===== src/rtl/traffic_phase_ctrl.sv =====
// Round-robin N-approach intersection controller with pedestrian crossings.
// Timing advances on an external tick enable; request debounce runs every clk.
module traffic_phase_ctrl #(
  parameter int N_PHASES      = 2,
  parameter int T_ALL_RED     = 20,
  parameter int T_RED_YELLOW  = 10,
  parameter int T_GREEN       = 150,
  parameter int T_MIN_GREEN   = 50,
  parameter int T_GREEN_BLINK = 40,
  parameter int T_YELLOW      = 30,
  parameter int BLINK_HALF    = 5,
  parameter int DEBOUNCE_CYC  = 50,
  localparam int PW = (N_PHASES > 1) ? $clog2(N_PHASES) : 1
) (
  input  logic                clk,
  input  logic                rst_n,
  input  logic                tick,
  input  logic                enable,
  input  logic [N_PHASES-1:0] ped_req,
  output logic [N_PHASES-1:0] car_red,
  output logic [N_PHASES-1:0] car_yellow,
  output logic [N_PHASES-1:0] car_green,
  output logic [N_PHASES-1:0] ped_red,
  output logic [N_PHASES-1:0] ped_green,
  output logic [PW-1:0]       active_phase,
  output logic [7:0]          rem_ticks,
  output logic [N_PHASES-1:0] req_pending
);

  localparam int TW = 16;
  localparam int DW = $clog2(DEBOUNCE_CYC + 1);
  localparam int BW = (BLINK_HALF > 1) ? $clog2(BLINK_HALF) : 1;

  typedef enum logic [2:0] {
    S_OFF,
    S_ALL_RED,
    S_RED_YELLOW,
    S_GREEN,
    S_GREEN_BLINK,
    S_YELLOW
  } state_t;

  state_t state_q, state_d;

  logic [TW-1:0] timer_q, timer_d;
  logic [PW-1:0] phase_q, phase_d;
  logic          blink_q, blink_d;
  logic [BW-1:0] bcnt_q, bcnt_d;

  logic [N_PHASES-1:0] pend_q, pend_d;
  logic [N_PHASES-1:0] srv, walk, hit;
  logic [N_PHASES-1:0] set_req, clr_req;

  logic          clr_all, clr_srv;
  logic          in_grn, last, early, adv;
  logic [TW-1:0] dur_q, rem_full;

  function automatic logic [TW-1:0] dur_of(input state_t s);
    logic [TW-1:0] d;
    d = TW'(1);
    case (s)
      S_ALL_RED:     d = TW'(T_ALL_RED);
      S_RED_YELLOW:  d = TW'(T_RED_YELLOW);
      S_GREEN:       d = TW'(T_GREEN);
      S_GREEN_BLINK: d = TW'(T_GREEN_BLINK);
      S_YELLOW:      d = TW'(T_YELLOW);
      default:       d = TW'(1);
    endcase
    return d;
  endfunction

  assign dur_q  = dur_of(state_q);
  assign in_grn = (state_q == S_GREEN) || (state_q == S_GREEN_BLINK);
  assign walk   = srv & {N_PHASES{in_grn}};
  assign last   = (timer_q == dur_q - TW'(1));

  // A waiting crossing other than the one walking now cuts green short.
  assign early = (state_q == S_GREEN)
              && (timer_q >= TW'(T_MIN_GREEN - 1))
              && (|(pend_q & ~srv));
  assign adv   = last || early;

  for (genvar k = 0; k < N_PHASES; k++) begin : g_xing
    localparam logic [PW-1:0] SK = PW'((k + 1) % N_PHASES);
    logic [DW-1:0] cnt_q;

    assign srv[k] = (phase_q == SK);
    assign hit[k] = (cnt_q == DW'(DEBOUNCE_CYC));

    always_ff @(posedge clk or negedge rst_n) begin
      if (!rst_n) begin
        cnt_q <= '0;
      end else if (!ped_req[k]) begin
        cnt_q <= '0;
      end else if (!hit[k]) begin
        cnt_q <= cnt_q + DW'(1);
      end
    end
  end

  always_comb begin
    state_d = state_q;
    timer_d = timer_q;
    phase_d = phase_q;
    clr_all = 1'b0;
    clr_srv = 1'b0;
    if (tick) begin
      if (state_q == S_OFF) begin
        if (enable) begin
          state_d = S_ALL_RED;
          timer_d = '0;
          phase_d = '0;
        end
      end else if (!enable) begin
        state_d = S_OFF;
        timer_d = '0;
        phase_d = '0;
        clr_all = 1'b1;
      end else if (adv) begin
        timer_d = '0;
        unique case (state_q)
          S_ALL_RED:     state_d = S_RED_YELLOW;
          S_RED_YELLOW: begin
            state_d = S_GREEN;
            clr_srv = 1'b1;
          end
          S_GREEN:       state_d = S_GREEN_BLINK;
          S_GREEN_BLINK: state_d = S_YELLOW;
          S_YELLOW: begin
            state_d = S_ALL_RED;
            phase_d = (phase_q == PW'(N_PHASES - 1))
                    ? '0 : phase_q + PW'(1);
          end
          default:       state_d = S_OFF;
        endcase
      end else begin
        timer_d = timer_q + TW'(1);
      end
    end
  end

  // Blink only runs while dwelling in a blinking state; entry restarts it at 0.
  always_comb begin
    blink_d = blink_q;
    bcnt_d  = bcnt_q;
    if (tick) begin
      if (state_d == state_q &&
          (state_q == S_OFF || state_q == S_GREEN_BLINK)) begin
        if (bcnt_q == BW'(BLINK_HALF - 1)) begin
          bcnt_d  = '0;
          blink_d = ~blink_q;
        end else begin
          bcnt_d = bcnt_q + BW'(1);
        end
      end else begin
        bcnt_d  = '0;
        blink_d = 1'b0;
      end
    end
  end

  always_comb begin
    set_req = hit & ~walk & {N_PHASES{state_q != S_OFF}};
    clr_req = {N_PHASES{clr_all}} | (srv & {N_PHASES{clr_srv}});
    pend_d  = (pend_q | set_req) & ~clr_req;
  end

  always_ff @(posedge clk or negedge rst_n) begin
    if (!rst_n) begin
      state_q <= S_OFF;
      timer_q <= '0;
      phase_q <= '0;
      blink_q <= 1'b0;
      bcnt_q  <= '0;
      pend_q  <= '0;
    end else begin
      state_q <= state_d;
      timer_q <= timer_d;
      phase_q <= phase_d;
      blink_q <= blink_d;
      bcnt_q  <= bcnt_d;
      pend_q  <= pend_d;
    end
  end

  always_comb begin
    car_red    = '0;
    car_yellow = '0;
    car_green  = '0;
    ped_red    = '0;
    ped_green  = '0;
    if (state_q == S_OFF) begin
      car_yellow = {N_PHASES{blink_q}};
    end else begin
      for (int a = 0; a < N_PHASES; a++) begin
        if (PW'(a) != phase_q) begin
          car_red[a] = 1'b1;
        end else begin
          unique case (1'b1)
            (state_q == S_ALL_RED): car_red[a] = 1'b1;
            (state_q == S_RED_YELLOW): begin
              car_red[a]    = 1'b1;
              car_yellow[a] = 1'b1;
            end
            (state_q == S_GREEN):       car_green[a]  = 1'b1;
            (state_q == S_GREEN_BLINK): car_green[a]  = blink_q;
            (state_q == S_YELLOW):      car_yellow[a] = 1'b1;
            default: car_red[a] = 1'b1;
          endcase
        end
      end
      for (int k = 0; k < N_PHASES; k++) begin
        if (walk[k]) begin
          ped_green[k] = (state_q == S_GREEN) ? 1'b1 : blink_q;
        end else begin
          ped_red[k] = 1'b1;
        end
      end
    end
  end

  assign rem_full = dur_q - timer_q;

  always_comb begin
    rem_ticks = 8'd0;
    if (state_q != S_OFF) begin
      rem_ticks = (rem_full > TW'(255)) ? 8'hff : rem_full[7:0];
    end
  end

  assign active_phase = phase_q;
  assign req_pending  = pend_q;

endmodule


===== config.mk =====
export PLATFORM = ihp-sg13g2
export DESIGN_NAME = traffic_phase_ctrl
export DESIGN_NICKNAME = d
export VERILOG_FILES = /design/src/rtl/traffic_phase_ctrl.sv
export SDC_FILE = /design/constraint.sdc
export NUM_CORES = 1
export LEC_CHECK = 0
export ABC_CLOCK_PERIOD_IN_PS = 4400
export BUFFER_PORTS_ARGS = -buffer_cell sg13g2_buf_2
export CAP_MARGIN = 20
export CORE_AREA = 18 18 112 115
export CTS_CLUSTER_SIZE = 8
export DETAILED_ROUTE_END_ITERATION = 8
export DIE_AREA = 0 0 130 133
export GPL_ROUTABILITY_DRIVEN = 0
export GPL_TIMING_DRIVEN = 0
export PLACE_DENSITY = 0.94
export SETUP_SLACK_MARGIN = 0.2
export SLEW_MARGIN = 20
export SYNTH_ARGS = -nofsm -noshare
export SYNTH_HDL_FRONTEND = slang
export SYNTH_SLANG_ARGS = --single-unit

===== constraint.sdc =====
create_clock -name clk -period 4.4 [get_ports clk]
set_input_delay 0.66 -clock clk [delete_from_list [all_inputs] [get_ports clk]]
set_output_delay 0.66 -clock clk [all_outputs]
set_load 0.005 [all_outputs]

Word-level counts from Yosys, hierarchy flattened. Index checks and enable logic that the tools add are counted.

$add $sub $neg: 7. Order comparisons: 2. Equal/unequal tests: 16. Multiplexer cells: 54. Bitwise gates (word level): 13. Reduce and logical (&&, ||, !) cells: 14.

Operator list (number): $mux 16 (4); $pmux 8 s5 (1); $mux 1 (29); $mux 6 (4); $mux 3 (7); $add 16x1->16 const B (1); $eq 16x16->1 (1); $ge 16x6->1 const B (1); $gt 16x8->1 const B (1); $mux 8 (2); $sub 16x1->16 const B (1); $sub 8x16->16 (1); $pmux 3 s5 (1); $add 6x1->6 const B (2); $and 2x2->2 (6); $eq 6x6->1 const B (2); $mux 2 (5); $eq 3x3->1 const B (3); $eq 3x2->1 const B (2); $ne 2x2->1 const B (3); $ne 3x1->1 const B (2); $not 2->2 (3); $or 2x2->2 (2); $reduce_and 2->1 (2); other kinds (14) (20).

Bits in registers: 38. Input port bits: 6. Output and inout port bits: 21. Word-level logic and storage cells: 114.

Longest topological paths before layout. Gate-level depths: netlist (run 1).

Word-level depth: 14. Mapped depth: 14. Mapped depth without buffers: 10.

Worst setup path before layout (run 1). No wires, ideal clock.

Path kind: register -> output. Start point: reg state_q[1]. End point: out rem_ticks[2]. Arrival: 1484 ps. Required time: 3740 ps. Slack: 2256 ps. Stages on the path, launching flop included: 13. Path buffers: 2. Cells stage by stage: dfrbpq_1 > buf_16 > buf_16 > nor2b_2 > o21ai_1 > nand4_1 > a221oi_1 > o21ai_1 > a221oi_1 > or3_2 > a22oi_1 > a21oi_1 > nor2_1.

Cells in the longest elaborated chain, start to end: 6. Elaborated cells between the ends (all ways): 11. Those cells by class: add/sub: 1; order compare: 1; eq/ne: 5; mux: 3; reduce/logical: 1.

RTL lines: from (decl) (line 43) `state_t state_q, state_d;`; from (signal assigned) (line 177) `state_q <= state_d;`; $eq 3x3->1, or another cell as far along (line 61) `case (s)`; $pmux 8 s5 (line 61); $sub 8x16->16 (line 222) `assign rem_full = dur_q - timer_q;`; $gt 16x8->1 (line 227) `rem_ticks = (rem_full > TW'(255)) ? 8'hff : rem_full[7:0];`; $mux 8 (line 227); $mux 8 * (line 226) `if (state_q != S_OFF) begin`; to (decl) (line 26) `output logic [7:0] rem_ticks,`.

Mark *: on every way between the ends. The rest lies on a longest branch, timed or not.

Worst setup path after layout (run 1).
Start point: reg state_q[1]. End point: out rem_ticks[4].

The elaborated chain is that of the path after synthesis.

==> parameters.txt, run 1 <==
Parameter                              Value

Outcome
  Outcome    completed

Power
  Switching Fraction    35.3%
  Internal power    roughly 900 uW
  Sequential cell fraction of total power    37.2%
  Worst IR drop on VDD    2.00 mV
  Clock group share of total power    between 10% and 20%
  Design Power    ~1400 uW
  Reported net switching power    ~490 uW
  Proportion of power drawn by combinational gates    51.4%
  Power Dens Cells    222 nW/um^2
  Pleak    between 0.15 and 0.2 uW

Finish
  Proportion of layout cells with a drive suffix above 1    13.3%
  Non-filler cells, final    490
  Layout filler cell count    roughly 440
  Area growth from synthesis to layout    10.2%
  Nets    496
  Area of all placed cells without fillers    6260 um^2
  Number of diodes added for antenna fixing    0
  Combined area of the multi-input logic cells    approximately 3200 um^2
  Area taken by flip-flops and latches    1860 um^2
  Final Util    between 70% and 80%

Critical path
  Worst reg-to-reg path cell count    16
  Launching element type of the critical path    register
  Category of the worst setup path capture point    output pin
  Worst endpoint data arrival time    2.33 ns
  Crit Reg-Reg Startpoint    state_q[1]
  Minimum setup slack among reg-to-reg paths    2.06 ns
  Capturing point of the worst reg2reg path    timer_q[15]
  WP data required    approximately 3.7 ns
  Largest fanout on the critical path    8
  Cell-by-cell trace of the critical path    buf_16 > buf_16 > buf_1 > buf_2 > buf_1 > nand2b_1 > a22oi_1 > a221oi_1 > o21ai_1 > a221oi_1 > or3_2 > a22oi_1 > a21oi_1 > nor2_1 > buf_2
  Standard cell with the maximum stage delay on the critical path    sg13g2_o21ai_1
  Slowest Stage Delay on Critical Path    0.25 ns
  Crit Path Class    register to output pin

Clock network
  CTS clk-pin slew, worst paths    0.05 ns
  CTS Root Buffer Type    sg13g2_buf_4
  Post-CTS resize count    0
  Clock latency on the worst-skew pair    0.23 ns
  CTS H-tree lvls    3
  Number of sinks handled by clock tree synthesis    38
  CTS tree    built
  Longest Clk Path Bufs    2
  Inserted Clock Buffers    9
  Hold Buf Count CTS    0
  Post-CTS setup buffer count    0

Synthesis
  Most frequently used flop master after synthesis    sg13g2_dfrbpq_1
  Cell count after synthesis    about 430
  Xor and xnor area share after synthesis    8.18%
  Area fraction in and, or, nand and nor cells after synthesis    about 29%
  Number of warnings printed during yosys synthesis    1
  Post-synthesis cell type with the largest combined area    sg13g2_dfrbpq_1
  Sequential-to-total area share from yosys stat    around 33%
  Net count of the mapped netlist    roughly 430
  Cell variety after synth    36
  Post-synthesis mux area share    0.639%
  Syn_area_per_cell    13.4 um^2
  Top cells by area in the synthesized netlist    sg13g2_dfrbpq_1 (33%), sg13g2_o21ai_1 (7.0%), sg13g2_nor2_1 (6.5%)
  Complex-gate fraction of the synthesized area    roughly a fifth
  Share of Yosys cell area claimed by the top area cell type    32.8%
  Dominant combinational cell family by area after synthesis    simple AND/OR/NAND/NOR gates
  Number of synthesized register bits    38
  Mapped Area    5680 um^2

Routing
  Drt first pass iters    4
  Top routing layer in use    Metal5
  1st-iter DRT viols    339
  Via density per instance    6.69
  Wire length after detailed routing    between 10 and 15 mm
  Post-DRT Antenna Nets    0
  Drt drc    0
  Via total after detailed routing    3279
  Routed wire length on Metal4    1.25 mm
  Routed Metal3 length    4.18 mm
  Detailed-routing wirelength on Metal2    6.11 mm
  Routed length per placed instance    23.6 um

Floorplan
  Initial standard-cell utilization of the core    64.2%
  Number of well taps    0
  Number of top-level design ports    27
  Die Width    130 um
  CORE AREA    8850 um^2
  Area of the die    between 15000 and 20000 um^2
  Height of the die    approximately 130 um
  Cell Rows    25

Placement
  Number of placed instances with taps included    479
  Port Buffer Count    26
  Standard cell area after detailed placement    6120 um^2
  Post-detail-place hpwl    9.08 mm

Global routing
  Number of antenna violations at the first check in global routing    0
  Maximum number of pins on one net before global-route repair    9
  GRT overflow    0
  Wire length of the first global-routing pass    18.7 mm
  Via count of the first global-routing pass    3071
  Total track usage    9.32%

Job
  Max-capacitance violation count    0

STA
  Final setup vio count    0
  Final hold violation count    0
  Max Freq    334 MHz
  Final period util    just under 70%
  Max transition margin    88.4%
  Final count of pins violating max slew    0
  Pins over their fanout limit    0
  RSZ-0062 raised after global routing    no
  Setup TNS Final    0 ns
  Shortest clock period the worst path allows after layout    2.99 ns
  Transition time of the tightest slew-check pin    0.292 ns
  Clock tree skew after final layout    0.00879 ns

Min path
  Path type of the worst min-delay path    register to register
  Hold wc startpoint    g_xing[0].cnt_q[0]
  Destination of the worst hold path    g_xing[0].cnt_q[0]
  Cell count of the worst hold path    1
-- critical path: cells and delay by family, from the launching register on --
kind / cells / cell delay, ns
AO/OA/AOI/OAI: 6 / 0.81
buffers and inverters: 6 / 0.66
AND/OR/NAND/NOR: 3 / 0.42
flip-flops: 1 / 0.21
-- kinds of logic after synthesis --
family,count (synthesis)
and+or+nand+nor,189
DFF,38
buffers and inverters,57
AOI/OAI and AO/OA,107
muxes,2
xor gates and xnor gates,32
-- sequential cells by signal, summed over array words and instances (netlist names) --
signal	flops
state_q	3
req_pending	2
g_xing.cnt_q	12
active_phase	1
timer_q	16
blink_q	1
bcnt_q	3
-- power groups by stage --
| stage | clock network, uW | registers (uW) | logic (uW) |
|---|---|---|---|
| after floorplan | 0 | 520 | 497 |
| after global placement | 0 | 521 | 655 |
| after detailed placement | 0 | 522 | 698 |
| after CTS | 163 | 516 | 702 |
| after global routing | 176 | 517 | 777 |
| final | 158 | 516 | 714 |
-- routing by layer --
metal   vias up  GRT usage (%)
Metal1     1613              -
Metal2     1440           27.2
Metal3      220           11.7
Metal4        6          0.779
Metal5        -              0
-- how the worst max path moves through the flow --
stage          cells after the start       start  slack, ns            to
6_report                          15  state_q[1]       1.41  rem_ticks[4]
5_1_grt                           16  state_q[1]       1.22  rem_ticks[4]
4_1_cts                           15  state_q[1]       1.43  rem_ticks[4]
3_5_place_dp                      15  state_q[1]       1.69  rem_ticks[4]
3_3_place_gp                      14  state_q[1]       2.02  rem_ticks[2]
2_1_floorplan                     12  state_q[1]       2.26  rem_ticks[2]
-- layout make-up --
| class | instances | area share [%] |
|---|---|---|
| Timing Repair Buffer | 54 | 7.01 |
| Inverter | 18 | 1.56 |
| Buffer | 39 | 7.91 |
| Clock buffer | 9 | 2.09 |
| Sequential cell | 38 | 29.7 |
| Clock inverter | 2 | 0.174 |
| Multi-Input combinational cell | 330 | 51.5 |
-- per-stage QoR --
| stage | hold WS (ns) | worst slack (ns) |
|---|---|---|
| finish | 0.301 | 1.41 |
| global placement | 0.274 | 2.02 |
| CTS | 0.295 | 1.43 |
| global route | 0.313 | 1.22 |
| detailed placement | 0.281 | 1.69 |
| floorplan | 0.261 | 2.26 |
-- Yosys cell counts (2+ instances only) --
library cell	number
sg13g2_xnor2_1	16
sg13g2_nor3_1	9
sg13g2_o21ai_1	44
sg13g2_or2_1	5
sg13g2_nand4_1	11
sg13g2_dfrbpq_1	38
sg13g2_xor2_1	16
sg13g2_and3_1	2
sg13g2_buf_8	5
sg13g2_a21o_1	7
sg13g2_a22oi_1	10
sg13g2_inv_1	18
sg13g2_buf_1	17
sg13g2_nand2_1	40
sg13g2_nor2_2	2
sg13g2_nand3_1	17
sg13g2_buf_16	2
sg13g2_a221oi_1	10
sg13g2_a21oi_1	35
sg13g2_and2_1	11
sg13g2_nor2b_1	6
sg13g2_nand2_2	2
sg13g2_nand2b_1	15
sg13g2_buf_2	10
sg13g2_nor2_1	51
sg13g2_nor4_1	7
sg13g2_mux2_1	2
sg13g2_buf_4	5
sg13g2_nand3b_1	5
-- cells in the final DEF, fill, tap and decap left out, types with 10 or more instances in the layout --
| cell | synthesis | final |
|---|---|---|
| sg13g2_a21oi_1 | 35 | 35 |
| sg13g2_a221oi_1 | 10 | 10 |
| sg13g2_a22oi_1 | 10 | 10 |
| sg13g2_and2_1 | 11 | 11 |
| sg13g2_buf_1 | 17 | 45 |
| sg13g2_buf_2 | 10 | 36 |
| sg13g2_buf_4 | 5 | 14 |
| sg13g2_dfrbpq_1 | 38 | 38 |
| sg13g2_inv_1 | 18 | 20 |
| sg13g2_nand2_1 | 40 | 40 |
| sg13g2_nand2b_1 | 15 | 15 |
| sg13g2_nand3_1 | 17 | 17 |
| sg13g2_nand4_1 | 11 | 11 |
| sg13g2_nor2_1 | 51 | 51 |
| sg13g2_o21ai_1 | 44 | 44 |
| sg13g2_xnor2_1 | 16 | 16 |
| sg13g2_xor2_1 | 16 | 16 |
Power figures use the tool's default switching activity.
==> inputs of run 2 (changes only) <==
- ABC_CLOCK_PERIOD_IN_PS: 4400 -> 3100
- CORE_AREA: 18 18 112 115 -> 18 18 116 119
- DIE_AREA: 0 0 130 133 -> 0 0 134 137
- PLACE_DENSITY: 0.94 -> 0.87
- clock period: 4.4 -> 3.1 ns (I/O delays scaled with it)
==> run 2 against run 1 <==
  * Combinational power increased by 43%
  * Clock power increased by 42%
  * Wire length increased by 0.65%
  * Sequential cell count unchanged
  * Sequential share of layout area decreased by 0.15 points
  * Critical path type unchanged
  * Largest cell class unchanged
  * Largest power group unchanged
==> parameters.txt, run 2 (synthesis gave the netlist of run 1 again) <==
Parameter                              Value

STA
  Final setup vio count    0
  Pins over their fanout limit    0
  Final period util    88.8%
  Setup TNS Final    0 ns
  Final hold violation count    0
  Transition time of the tightest slew-check pin    0.292 ns
  Final count of pins violating max slew    0
  Final worst-path setup slack    0.346 ns
  Shortest clock period the worst path allows after layout    2.75 ns
  Max Freq    363 MHz
  RSZ-0062 raised after global routing    yes
  Max transition margin    88.4%
  Tightest hold margin    0.311 ns
  Clock tree skew after final layout    0.00811 ns

Critical path
  Category of the worst setup path capture point    output pin
  Crit Path Class    register to output pin
  Largest fanout on the critical path    8
  Worst endpoint data arrival time    2.29 ns
  Launching element type of the critical path    register
  WP data required    2.63 ns

Routing
  Drt drc    0
  Drt first pass iters    5
  Wire length after detailed routing    11.6 mm
  1st-iter DRT viols    361
  Routed length per placed instance    23.5 um
  Post-DRT Antenna Nets    0
  Via density per instance    6.64
  Via total after detailed routing    3281

Floorplan
  Height of the die    137 um
  Number of top-level design ports    27
  Die Width    134 um
  CORE AREA    9580 um^2
  Cell Rows    26
  Number of well taps    0
  Initial standard-cell utilization of the core    between 50% and 60%
  Area of the die    18400 um^2

Outcome
  Outcome    completed

Finish
  Most frequent cells in the layout    sg13g2_nor2_1 (51), sg13g2_buf_1 (48), sg13g2_o21ai_1 (44)
  Max FFs per register    16
  Final Util    65.7%
  Leading registers by flop count    timer_q (16), g_xing.cnt_q (12)
  Area of all placed cells without fillers    roughly 6300 um^2
  Proportion of layout cells with a drive suffix above 1    13.4%
  Area growth from synthesis to layout    10.8%
  Layout filler cell count    between 500 and 600
  Most flop-heavy register    timer_q
  Number of diodes added for antenna fixing    0
  Most common library cell in the layout ignoring fill and taps    sg13g2_nor2_1
  Nets    500

Clock network
  Hold Buf Count CTS    0
  Clock latency on the worst-skew pair    0.23 ns
  Number of sinks handled by clock tree synthesis    38
  Longest Clk Path Bufs    2
  CTS clk-pin slew, worst paths    about 0.050 ns
  CTS Root Buffer Type    sg13g2_buf_4
  CTS tree    built
  CTS H-tree lvls    3
  Inserted Clock Buffers    9

Global routing
  Via count of the first global-routing pass    3206
  Number of antenna violations at the first check in global routing    0
  Wire length of the first global-routing pass    around 19 mm
  GRT overflow    0
  Maximum number of pins on one net before global-route repair    9
  Total track usage    8.85%

Placement
  Standard cell area after detailed placement    6120 um^2
  Port Buffer Count    26
  Worst setup timing slack at the placement stage    0.581 ns
  Post-detail-place hpwl    9.14 mm

Power
  Pleak    about 0.24 uW
  Worst IR drop on VDD    4.72 mV
  Proportion of power drawn by combinational gates    51.5%
  Internal power    around 1300 uW
  Sequential cell fraction of total power    37.1%
  Clock group share of total power    11.4%
  Power Dens Cells    314 nW/um^2
  Switching Fraction    35.3%
  Reported net switching power    698 uW

Job
  Max-capacitance violation count    0

Min path
  Path type of the worst min-delay path    register to register
## run 2: changes by cell type in the layout (fill, tap and decap cells not counted), sizes merged
cell	previous run	this run
buf	102	106
## run 2: metal layers
| metal | track usage (%) | routed length [um] |
|---|---|---|
| Metal5 | 0 | 0 |
| Metal4 | 1.07 | 1150 |
| Metal3 | 12.2 | 4260 |
| Metal2 | 23.5 | 6220 |
## run 2: power by group through the flow
stage          Clock, uW  Sequential [uW]  Combinational (uW)
2_1_floorplan          0              738                 706
3_3_place_gp           0              740                 934
3_5_place_dp           0              741                 991
4_1_cts              231              733                 997
5_1_grt              252              736                1110
6_report             225              733                1020
## run 2: metrics by stage
step / std cells / total power, uW
after floorplan: 425 / 1440
after global placement: 451 / 1670
after detailed placement: 479 / 1730
after CTS: 490 / 1960
after global routing: 494 / 2100
final: 494 / 1970
## run 2: cell type report
type / instances / area, um^2 / area share (%)
sequential: 38 / 1860 / 29.6
buffer: 39 / 495 / 7.87
inverter: 18 / 98.0 / 1.56
clock buffer: 9 / 131 / 2.08
multi-input combinational: 330 / 3230 / 51.3
timing repair buffer: 58 / 470 / 7.47
clock inverter: 2 / 10.9 / 0.173
## run 2: path summary, 6_finish.rpt
| check | start | end | slack (ns) | cells after the start |
|---|---|---|---|---|
| max | state_q[1] | rem_ticks[4] | 0.35 | 16 |
| max reg2reg | state_q[0] | timer_q[12] | 0.84 | 16 |
| min | g_xing[0].cnt_q[0] | g_xing[0].cnt_q[0] | 0.31 | 1 |
| min in group asynchronous | rst_n | state_q[0] | 0.58 | 2 |
| min reg2reg | g_xing[0].cnt_q[0] | g_xing[0].cnt_q[0] | 0.31 | 1 |
| max in group asynchronous | rst_n | timer_q[12] | 1.98 | 4 |
## run 2: critical path: stages (launching register included)
cell,delay [ns]
sg13g2_dfrbpq_1,0.22
sg13g2_buf_16,0.09
sg13g2_buf_16,0.06
sg13g2_buf_1,0.16
sg13g2_buf_2,0.14
sg13g2_buf_2,0.13
sg13g2_nand2b_1,0.11
sg13g2_o21ai_1,0.06
sg13g2_and2_1,0.09
sg13g2_a22oi_1,0.15
sg13g2_a21oi_1,0.19
sg13g2_a221oi_1,0.20
sg13g2_or3_2,0.16
sg13g2_a22oi_1,0.09
sg13g2_a21oi_1,0.08
sg13g2_nor2_1,0.04
sg13g2_buf_2,0.09
## run 2: repair_timing
action	4_1_cts	5_1_grt
resized for setup	0	1
setup buffers	0	4
endpoints found under the setup margin	0	8
